<file path="src/rtl/prog_loader_pkg.sv">
// rtl/prog_loader_pkg.sv - shared widths, state encoding and state decode helpers for the program loader
//
// Contents:
//   ADDR_W, DATA_W, NIB_W, HDR_NIBBLES  datapath widths and header length
//   state_t                             loader state encoding
//   is_ready_state / is_busy_state      output decodes applied to the next state

package prog_loader_pkg;

    localparam int ADDR_W      = 12;
    localparam int DATA_W      = 8;
    localparam int NIB_W       = 4;
    localparam int HDR_NIBBLES = 3;

    typedef enum logic [3:0] {
        ST_IDLE    = 4'd0,
        ST_HDR     = 4'd1,
        ST_DATA_HI = 4'd2,
        ST_DATA_LO = 4'd3,
        ST_WRITE   = 4'd4,
        ST_CHK_HI  = 4'd5,
        ST_CHK_LO  = 4'd6,
        ST_DONE    = 4'd7,
        ST_ERR     = 4'd8
    } state_t;

    // States in which the loader consumes a nibble from the stream.
    function automatic logic is_ready_state(state_t s);
        return (s == ST_HDR)     || (s == ST_DATA_HI) || (s == ST_DATA_LO) ||
               (s == ST_CHK_HI)  || (s == ST_CHK_LO);
    endfunction

    // A session is in progress from the header through the checksum, WRITE included.
    function automatic logic is_busy_state(state_t s);
        return is_ready_state(s) || (s == ST_WRITE);
    endfunction

endpackage

</file>
<file path="src/rtl/prog_loader_if.sv">
// rtl/prog_loader_if.sv - nibble stream and program-memory write bus bundle
//
// Signals:
//   nib_data, nib_valid, nib_ready  nibble stream (source -> loader, ready back)
//   mem_addr, mem_wdata, mem_we     program-memory write port (loader -> memory)
// Modports:
//   master  host side: drives the nibble stream, observes the memory writes
//   slave   loader side: consumes nibbles, drives the memory writes

interface prog_loader_if;
    import prog_loader_pkg::*;

    logic [NIB_W-1:0]  nib_data;
    logic              nib_valid;
    logic              nib_ready;
    logic [ADDR_W-1:0] mem_addr;
    logic [DATA_W-1:0] mem_wdata;
    logic              mem_we;

    modport master (
        output nib_data,
        output nib_valid,
        input  nib_ready,
        input  mem_addr,
        input  mem_wdata,
        input  mem_we
    );

    modport slave (
        input  nib_data,
        input  nib_valid,
        output nib_ready,
        output mem_addr,
        output mem_wdata,
        output mem_we
    );

endinterface

</file>
<file path="src/rtl/nib_assembler.sv">
// rtl/nib_assembler.sv - shift register that assembles accepted nibbles MSB-first into a W-bit word
//
// Ports:
//   clk, reset  clock, asynchronous active-high reset (word -> 0)
//   clear       synchronous clear, wins over load
//   load        shift nib in at the bottom, older nibbles move up
//   nib         incoming nibble
//   word        assembled word

module nib_assembler
    import prog_loader_pkg::*;
#(
    parameter int W = ADDR_W
) (
    input  logic             clk,
    input  logic             reset,
    input  logic             clear,
    input  logic             load,
    input  logic [NIB_W-1:0] nib,
    output logic [W-1:0]     word
);

    always_ff @(posedge clk or posedge reset) begin
        if (reset) begin
            word <= '0;
        end else if (clear) begin
            word <= '0;
        end else if (load) begin
            word <= {word[W-NIB_W-1:0], nib};
        end
    end

endmodule

</file>
<file path="src/rtl/prog_loader.sv">
// rtl/prog_loader.sv - loads a nibble-serial program image into program memory and releases the core
//
// Ports:
//   clk, reset   clock, asynchronous active-high reset
//   start        one-cycle pulse; starts a session from IDLE, DONE or ERR
//   bus          nibble stream in, program-memory write port out (slave side)
//   cpu_hold     keeps the core in reset everywhere except DONE
//   busy         session in progress (HDR through CHK_LO)
//   done         image loaded with a matching checksum
//   error        image loaded with a mismatching checksum
//
// Stream format: 3 header nibbles giving LAST = byte count - 1, then two
// nibbles per byte (high first), then a two-nibble checksum (high first).

module prog_loader
    import prog_loader_pkg::*;
(
    input  logic          clk,
    input  logic          reset,
    input  logic          start,
    prog_loader_if.slave  bus,
    output logic          cpu_hold,
    output logic          busy,
    output logic          done,
    output logic          error
);

    localparam logic [1:0] HDR_LAST_CNT = 2'(HDR_NIBBLES - 1);

    state_t            state;
    state_t            state_next;
    logic              take;
    logic              session_start;
    logic              hdr_load;
    logic              data_load;
    logic [1:0]        hdr_cnt;
    logic [ADDR_W-1:0] addr;
    logic [ADDR_W-1:0] last;
    logic [DATA_W-1:0] csum;
    logic [DATA_W-1:0] data_word;
    logic [DATA_W-1:0] byte_now;
    logic              unused_data_hi;

    assign take = bus.nib_valid & bus.nib_ready;

    // The byte completes on the edge that accepts its low nibble, so it is
    // formed from the stored high nibble plus the nibble on the bus; this is
    // what gives the one-cycle latency to mem_we and lets CHK_LO decide at once.
    assign byte_now = {data_word[NIB_W-1:0], bus.nib_data};

    // Only the most recent nibble of the data shifter is ever needed.
    assign unused_data_hi = ^data_word[DATA_W-1:NIB_W];

    nib_assembler #(.W(ADDR_W)) u_hdr_asm (
        .clk   (clk),
        .reset (reset),
        .clear (session_start),
        .load  (hdr_load),
        .nib   (bus.nib_data),
        .word  (last)
    );

    nib_assembler #(.W(DATA_W)) u_data_asm (
        .clk   (clk),
        .reset (reset),
        .clear (session_start),
        .load  (data_load),
        .nib   (bus.nib_data),
        .word  (data_word)
    );

    always_comb begin
        state_next    = state;
        session_start = 1'b0;
        hdr_load      = 1'b0;
        data_load     = 1'b0;

        case (state)
            ST_IDLE, ST_DONE, ST_ERR: begin
                if (start) begin
                    session_start = 1'b1;
                    state_next    = ST_HDR;
                end
            end
            ST_HDR: begin
                hdr_load = take;
                if (take && (hdr_cnt == HDR_LAST_CNT)) begin
                    state_next = ST_DATA_HI;
                end
            end
            ST_DATA_HI: begin
                data_load = take;
                if (take) begin
                    state_next = ST_DATA_LO;
                end
            end
            ST_DATA_LO: begin
                data_load = take;
                if (take) begin
                    state_next = ST_WRITE;
                end
            end
            ST_WRITE: begin
                // addr stays at LAST so it never wraps past the final byte
                state_next = (addr == last) ? ST_CHK_HI : ST_DATA_HI;
            end
            ST_CHK_HI: begin
                data_load = take;
                if (take) begin
                    state_next = ST_CHK_LO;
                end
            end
            ST_CHK_LO: begin
                data_load = take;
                if (take) begin
                    state_next = (byte_now == csum) ? ST_DONE : ST_ERR;
                end
            end
            default: begin
                state_next = ST_IDLE;
            end
        endcase
    end

    // Status and handshake outputs are registered from the next state, so
    // each one reflects the current state with no decode after the flops.
    always_ff @(posedge clk or posedge reset) begin
        if (reset) begin
            state         <= ST_IDLE;
            hdr_cnt       <= '0;
            addr          <= '0;
            csum          <= '0;
            bus.nib_ready <= 1'b0;
            bus.mem_we    <= 1'b0;
            bus.mem_addr  <= '0;
            bus.mem_wdata <= '0;
            cpu_hold      <= 1'b1;
            busy          <= 1'b0;
            done          <= 1'b0;
            error         <= 1'b0;
        end else begin
            state <= state_next;

            if (session_start) begin
                hdr_cnt <= '0;
            end else if (hdr_load) begin
                hdr_cnt <= hdr_cnt + 2'd1;
            end

            if (session_start) begin
                addr <= '0;
            end else if ((state == ST_WRITE) && (addr != last)) begin
                addr <= addr + 12'd1;
            end

            if (session_start) begin
                csum <= '0;
            end else if (state == ST_WRITE) begin
                csum <= csum + bus.mem_wdata;
            end

            bus.mem_we <= (state_next == ST_WRITE);
            if (state_next == ST_WRITE) begin
                bus.mem_addr  <= addr;
                bus.mem_wdata <= byte_now;
            end

            bus.nib_ready <= is_ready_state(state_next);
            busy          <= is_busy_state(state_next);
            done          <= (state_next == ST_DONE);
            error         <= (state_next == ST_ERR);
            cpu_hold      <= (state_next != ST_DONE);
        end
    end

endmodule

</file>
<file path="src/flat_wrapper.sv">
// flat-port wrapper written by rule: the top's interface ports become plain ports
module prog_loader_flat import prog_loader_pkg::*;
  (clk, reset, start, cpu_hold, busy, done, error, bus_nib_data, bus_nib_valid, bus_nib_ready, bus_mem_addr, bus_mem_wdata, bus_mem_we);
  prog_loader_if bus_i ();
  input  logic clk;
  input  logic reset;
  input  logic start;
  output logic cpu_hold;
  output logic busy;
  output logic done;
  output logic error;
  input wire logic [$bits(bus_i.nib_data)-1:0] bus_nib_data;
  input wire logic [$bits(bus_i.nib_valid)-1:0] bus_nib_valid;
  output wire logic [$bits(bus_i.nib_ready)-1:0] bus_nib_ready;
  output wire logic [$bits(bus_i.mem_addr)-1:0] bus_mem_addr;
  output wire logic [$bits(bus_i.mem_wdata)-1:0] bus_mem_wdata;
  output wire logic [$bits(bus_i.mem_we)-1:0] bus_mem_we;
  assign bus_i.nib_data = bus_nib_data;
  assign bus_i.nib_valid = bus_nib_valid;
  assign bus_nib_ready = bus_i.nib_ready;
  assign bus_mem_addr = bus_i.mem_addr;
  assign bus_mem_wdata = bus_i.mem_wdata;
  assign bus_mem_we = bus_i.mem_we;
  prog_loader u_core (.clk(clk), .reset(reset), .start(start), .bus(bus_i), .cpu_hold(cpu_hold), .busy(busy), .done(done), .error(error));
endmodule
</file>
<file path="config.mk">
export PLATFORM = ihp-sg13g2
export DESIGN_NAME = prog_loader_flat
export DESIGN_NICKNAME = d
export VERILOG_FILES = /design/src/rtl/prog_loader_pkg.sv /design/src/rtl/prog_loader_if.sv /design/src/rtl/nib_assembler.sv /design/src/rtl/prog_loader.sv /design/src/flat_wrapper.sv
export SDC_FILE = /design/constraint.sdc
export NUM_CORES = 1
export LEC_CHECK = 0
export ABC_AREA = 1
export BUFFER_PORTS_ARGS = -buffer_cell sg13g2_buf_2
export CAP_MARGIN = 20
export CORE_MARGIN = 25
export CORE_UTILIZATION = 35
export CTS_BUF_LIST = sg13g2_buf_4
export CTS_CLUSTER_DIAMETER = 50
export CTS_CLUSTER_SIZE = 8
export DETAILED_ROUTE_END_ITERATION = 8
export MAX_ROUTING_LAYER = Metal4
export PLACE_DENSITY = 0.64
export SETUP_SLACK_MARGIN = 0.02
export SLEW_MARGIN = 25
export SYNTH_ARGS = -nofsm -noshare
export SYNTH_HDL_FRONTEND = slang
export SYNTH_HIERARCHICAL = 1
export SYNTH_SLANG_ARGS = --single-unit
</file>
<file path="constraint.sdc">
create_clock -name clk -period 1.4 [get_ports clk]
set_input_delay 0.28 -clock clk [delete_from_list [all_inputs] [get_ports clk]]
set_output_delay 0.28 -clock clk [all_outputs]
set_load 0.01 [all_outputs]
</file>
==> results of run 1 <==
-- worst max-delay path: stages (launching register included) --
cell and delay, ns:
dfrbpq_1 0.27, inv_4 0.05, nor2_2 0.07, nand3_1 0.11, inv_1 0.07, o21ai_1 0.10
buf_2 0.15, nand2_2 0.08, buf_2 0.12, nand3_1 0.09, o21ai_1 0.05
-- cell type report --
cell class	count	area [sq um]	area share, %
repair buffers	77	720	10.1
clock inverters	13	70.8	0.995
inverters	44	254	3.57
clock buffers	17	247	3.47
flip-flops and latches	67	3300	46.4
multi-input cells	268	2520	35.4
-- layer usage --
metal   part of all wire (%)  vias up
Metal1                     -     1500
Metal2                    54     1357
Metal3                    44       53
Metal4                   1.9        0
Metal5                     0        -
-- worst paths after layout --
kind / endpoint / from / slack, ns / cells past startpoint
max: u_core/addr[9]$_DFFE_PP0P_ / u_core/state[2]$_DFF_PP0_ / 0.12 / 10
min: u_core/bus.mem_wdata[1]$_DFFE_PP0P_ / bus_nib_data[1] / 0.20 / 3
max reg2reg: u_core/addr[9]$_DFFE_PP0P_ / u_core/state[2]$_DFF_PP0_ / 0.12 / 10
min reg2reg: u_core/bus.mem_addr[9]$_DFFE_PP0P_ / u_core/bus.mem_addr[9]$_DFFE_PP0P_ / 0.31 / 2
max in group asynchronous: u_core/busy$_DFF_PP0_ / reset / 0.73 / 4
min in group asynchronous: u_core/u_data_asm/word[3]$_DFFE_PP0P_ / reset / 0.29 / 2
-- power breakdown --
part           internal (mW)  total, mW  switching, mW
sequential              3.46       3.78          0.322
combinational          0.839       1.92           1.08
clock                  0.470      0.955          0.485
-- timing repair --
action | in CTS | in global routing
setup buffers | 0 | 4
gates resized for setup | 0 | 28
endpoints found under the setup margin | 0 | 29
-- metrics by stage --
stage	cells	total power [mW]	utilization, %
floorplan	389	4.97	-
global placement	452	5.58	39.4
detailed placement	452	5.62	39.4
CTS	482	6.58	41.3
global route	486	7.05	42.1
finish	486	6.65	42.1
-- sequential cells by signal, summed over array words and instances, names as in the netlist --
name / cells
u_core/addr: 12
u_core/bus.mem_addr: 12
u_core/u_hdr_asm/word: 12
u_core/bus.mem_wdata: 8
u_core/csum: 8
u_core/u_data_asm/word: 4
u_core/state: 3
u_core/hdr_cnt: 2
u_core/bus.mem_we: 1
u_core/bus.nib_ready: 1
u_core/busy: 1
u_core/cpu_hold: 1
u_core/done: 1
u_core/error: 1
==> results.md, run 1 <==
* Starting Density at 36.2%
* Lkg Pwr at 641 nW
* Placer's final routability congestion estimate at 0.611
* Die width at 182 microns
* Die area at 0.0332 sq mm
* Cell row count at 34
* Max cap viols at 0
* GR Util All Layers at 6.75%
* Metal2 Wirelength at 6440 microns
* CTS root buf: buf_4
* Final setup margin at 0.120 ns
* Global-route wire length before repair at 18,600 microns
* CTS tree: done
* I/O Buffers at 33
* Tapcell count at 0
* Global route hottest layer: Metal2
* Final slew viol count at 0
* Max-fanout violation count at 1
* Commonest non-fill, non-tap cell in the layout: nand2_1
* Clock sinks at 67
* Failing checks: max-fanout violations
* Cell count after synthesis at 389
* Mean Syn Cell Area at 15.7 sq um
* Setup violators final at 0
* Fraction of final layout cells sized beyond drive strength 1 at 21.4%
* Worst Clk Skew at 0.00557 ns
* Net count after synthesis at 397
* WHS at 0.196 ns
* Layout fillers at 1,058
* Worst-Margin Slew at 0.238 ns
* Post-Syn Area at 0.00612 sq mm
* Outcome: finished, violations left
* Critical path required time at 1.56 ns
* Initial DRC count at 94
* DRC Markers at 0
* Initial antenna violation count at 0
* Clk slew on worst S/H paths at 0.05 ns
* Iteration count of the initial detailed-routing pass at 6
* Min Tclk post-route at 1.28 ns
* CTS hold repair buffers at 0
* Per-cell routed wire length at 24.4 microns
* Dpl hpwl at 8940 microns
* Setup crit start kind: flip-flop
* Warnings, synthesis at 6
* Routing usage on Metal2 at 12.0%
* CP Max Fanout at 6
* Final #Nets at 483
* Metal4 Wirelength at 225 microns
* ANT nets after route at 0
* Area grow syn2layout at 16.3%
* Metal3 Use GR at 7.95%
* Antenna diodes at 0
* Metal3 WL post-DR at 5180 microns
* Pwr Density at 935 mW/mm^2
* Slew HR at 90.5%
* CTS Buf Count at 17
* Routed wire length at 11,900 microns
* Final-report hold violation count at 0
* IO Pins at 34
* Via Count at 2,910
* RSZ-0062 raised after global routing: yes
* Fin crit share at 91.4%
* Vias in the first global route at 2,978
* Fin Setup TNS at 0 ns
* Chip Height at 182 microns
* Cell area after layout at 0.00711 sq mm
* Clock latency on the worst-skew pair at 0.28 ns
* GR Util Metal4 at 0%
* CP endpoint kind: flip-flop
* Most frequent cells in the layout: 73 x nand2_1, 56 x dfrbpq_1, 51 x inv_1
* Critical path type: flip-flop to flip-flop
* Pre-CTS WS at 0.00473 ns
* Peak Freq at 781 MHz
* H-tree levels at 4
* Largest net degree at the start of global routing at 17
* Worst hold path class: primary input to flip-flop
* Total gr overflow at 0
* Core Box Area at 0.0169 sq mm
* Max VDD drop at 0.00667 V
* Placed cell area at 0.00666 sq mm
* CP arrival at 1.44 ns
* Clock Path Buffers at 2
* Vias per std cell at 5.99
Power figures use the tool's default switching activity.
==> run 2, diff against run 1 <==
--- a/config.mk
+++ b/config.mk
@@ -6,7 +6,7 @@
 export NUM_CORES = 1
 export LEC_CHECK = 0
 export ABC_AREA = 1
-export BUFFER_PORTS_ARGS = -buffer_cell sg13g2_buf_2
+export BUFFER_PORTS_ARGS = -buffer_cell sg13g2_buf_1
 export CAP_MARGIN = 20
 export CORE_MARGIN = 25
 export CORE_UTILIZATION = 35
@@ -20,5 +20,4 @@
 export SLEW_MARGIN = 25
 export SYNTH_ARGS = -nofsm -noshare
 export SYNTH_HDL_FRONTEND = slang
-export SYNTH_HIERARCHICAL = 1
 export SYNTH_SLANG_ARGS = --single-unit
==> run 2 against run 1 <==
  * The run still ends with max-fanout violations unresolved
  * First-iteration DRC count increased by 13%
  * Wire length decreased by 4.4%
  * Die area decreased by 1.0%
  * Non-clock buffer count decreased by 1
  * Sequential share of layout area increased by 1.3 points
  * Global-route usage decreased by 0.14 points
  * Count of clock-buffer cells in the layout unchanged
  * Synthesized cell count decreased by 2.1%
  * Worst hold slack improved by 0.040 ns
  * Critical path type unchanged
  * Final area decreased by 3.2%
  * Clock skew increased by 0.0018 ns
  * Flip-flop and latch count unchanged
  * Critical endpoint is now u_core.addr[11]$_DFFE_PP0P_
==> results.md, run 2 <==
* Outcome: finished, violations left
* Failing checks: max-fanout violations
* Mean Syn Cell Area at 15.8 sq um
* Min Tclk post-route at 1.28 ns
* Worst hold start: bus_nib_data[3]
* Simple logic cell fraction of the synthesized area at 22.5%
* Largest cells by area after synthesis: dfrbpq_1 54%, o21ai_1 5.9%, nand2_1 5.2%
* Top-area cell type share of the netlist area at 54.4%
* Die area at 0.0329 sq mm
* CTS tree: done
* RSZ-0062 raised after global routing: yes
* Most frequent cells in the layout: 66 x buf_1, 65 x dfrbpq_1, 63 x inv_1
* Max-fanout violation count at 1
* Dpl hpwl at 8870 microns
* IO Pins at 34
* Combinational family with the most area after synthesis: simple AND/OR/NAND/NOR gates
* Max incr delay on CP at 0.23 ns
* Worst Setup SP: u_core.addr[3]$_DFFE_PP0P_
* Critical path type: flip-flop to flip-flop
* CP endpoint kind: flip-flop
* Final-report hold violation count at 0
* Number of synthesized register bits at 67
* FF-to-FF setup slack at 0.12 ns
* Cell count after synthesis at 381
* Worst r2r path cells at 10
* Biggest regs: u_core.addr: 12 flops, u_core.bus.mem_addr: 12 flops, u_core.u_hdr_asm.word: 12 flops
* Antenna diodes at 0
* Total gr overflow at 0
* Iteration count of the initial detailed-routing pass at 6
* Clock sinks at 67
* Max cap viols at 0
* Post-Syn Area at 0.00603 sq mm
* Setup violators final at 0
* Critical Path, Cell by Cell: nand4_1, nor3_2, inv_2, nor2_2, nand2_2, nor2_2, nand3_1, xnor2_1, nand3_1, o21ai_1
* Clock Path Buffers at 2
* Metal3 Use GR at 7.77%
* Initial DRC count at 106
* GR Util All Layers at 6.61%
* R2R Path End: u_core.addr[11]$_DFFE_PP0P_
* Per-cell routed wire length at 23.7 microns
* Final slew viol count at 0
* Commonest cells post-synth: 67 x dfrbpq_1, 51 x inv_1, 43 x nand2_1, 42 x nor2_1, 39 x o21ai_1
* Count leader, synth: dfrbpq_1
* CP Max Fanout at 4
* Critical path required time at 1.55 ns
* Clk slew on worst S/H paths at 0.04 ns
* CP arrival at 1.43 ns
* Slew HR at 89.5%
* Commonest non-fill, non-tap cell in the layout: buf_1
* Unique masters post-synth at 31
* Placed Cells at 445
* Net count after synthesis at 389
* Non-Filler Instances at 478
* Multiplexer area fraction after synthesis at 1.23%
* Warnings, synthesis at 1
* Core Box Area at 0.0168 sq mm
* Worst-Margin Slew at 0.264 ns
* Sequential cell area at 0.00329 sq mm
* Worst Clk Skew at 0.00737 ns
* Global-route wire length before repair at 18,000 microns
* Seq/Total Area, Yosys at 54.4%
* Multi-input logic area at 0.00238 sq mm
* Fin Setup TNS at 0 ns
* ANT nets after route at 0
* Cell row count at 34
* Peak Freq at 781 MHz
* Fin crit share at 91.5%
* Worst hold path class: primary input to flip-flop
* Vias in the first global route at 2,863
* Clock latency on the worst-skew pair at 0.28 ns
* Placer's final routability congestion estimate at 0.601
* Xor-xnor portion of the synthesized cell area at 4.33%
* Vias per std cell at 5.83
* Pwr Density at 987 mW/mm^2
* DRC Markers at 0
* Initial antenna violation count at 0
* Global route hottest layer: Metal2
* CTS root buf: buf_4
* H-tree levels at 4
* Final #Nets at 475
* Complex-gate fraction of the synthesized area at 11.0%
* Area grow syn2layout at 14.1%
* Largest net degree at the start of global routing at 17
* Fraction of final layout cells sized beyond drive strength 1 at 11.3%
* Most area-hungry cell type in the Yosys netlist: dfrbpq_1
* I/O Buffers at 33
* Chip Height at 181 microns
* Tapcell count at 0
* Routed wire length at 11,300 microns
* Via Count at 2,787
* Max VDD drop at 0.0102 V
* Reg2reg start: u_core.addr[3]$_DFFE_PP0P_
* Starting Density at 35.9%
* Cell count of the worst hold path at 3
* WHS Endpoint: u_core.u_data_asm.word[3]$_DFFE_PP0P_
* GR Util Metal4 at 0.0671%
* Die width at 181 microns
* Slowest cell on crit path: dfrbpq_1
* Lkg Pwr at 642 nW
* Most used DFF post-synth: dfrbpq_1
* Layout fillers at 1,069
* Setup crit start kind: flip-flop
* CTS Buf Count at 17
* Routing usage on Metal2 at 11.7%
[run 2: worst max path at each step]
stage / end / slack (ns)
after floorplan: u_core.addr[11]$_DFFE_PP0P_ / 0.26
after global placement: u_core.busy$_DFF_PP0_ / -0.0005
after detailed placement: u_core.busy$_DFF_PP0_ / 0.03
after CTS: u_core.csum[7]$_DFFE_PP0P_ / 0.11
after global routing: u_core.addr[10]$_DFFE_PP0P_ / -0.008
final: u_core.addr[11]$_DFFE_PP0P_ / 0.12
[run 2: cells by family after synthesis]
family | after synthesis
AOI/OAI and AO/OA | 71
xor gates and xnor gates | 18
buffers and inverters | 62
DFF | 67
muxes | 4
and+or+nand+nor | 159
[run 2: cell type report]
cell class	count	share of cell area [%]
sequential	67	47.8
multi-input combinational	252	34.5
timing repair buffer	76	8.78
inverter	53	4.32
clock buffer	17	3.59
clock inverter	13	1.03
[run 2: repair_timing]
item	4_1_cts	5_1_grt
gates resized for setup	0	7
setup endpoints to repair	0	16
hold buffers	0	0
setup buffers	0	3
[run 2: critical path: cells and delay by family, from the launching register on]
family          cells  cell delay, ns
simple gates        7            0.72
buf+inv             1            0.06
xor+xnor            1            0.09
flops               1            0.23
compound gates      1            0.05
[run 2: through the flow]
step | worst slack (ns) | utilization (%) | hold WS (ns) | power (mW) | area [sq um]
final | 0.119 | 41.0 | 0.236 | 6.79 | 6880
after CTS | 0.107 | 40.7 | 0.215 | 6.80 | 6830
after floorplan | 0.261 | - | 0.270 | 5.18 | 6030
after global placement | -0.000510 | 38.8 | 0.283 | 5.80 | 6510
after global routing | -0.00848 | 41.0 | 0.223 | 7.23 | 6880
after detailed placement | 0.0332 | 38.8 | 0.295 | 5.85 | 6510
[run 2: power breakdown]
part           switching, mW  internal (mW)
registers              0.328           3.56
logic                   1.15          0.817
clock network          0.467          0.469
[run 2: routing by layer]
metal	wire length [microns]	part of all wire (%)
Metal2	6170	54
Metal3	4970	44
Metal4	186	1.6
Metal5	0	0
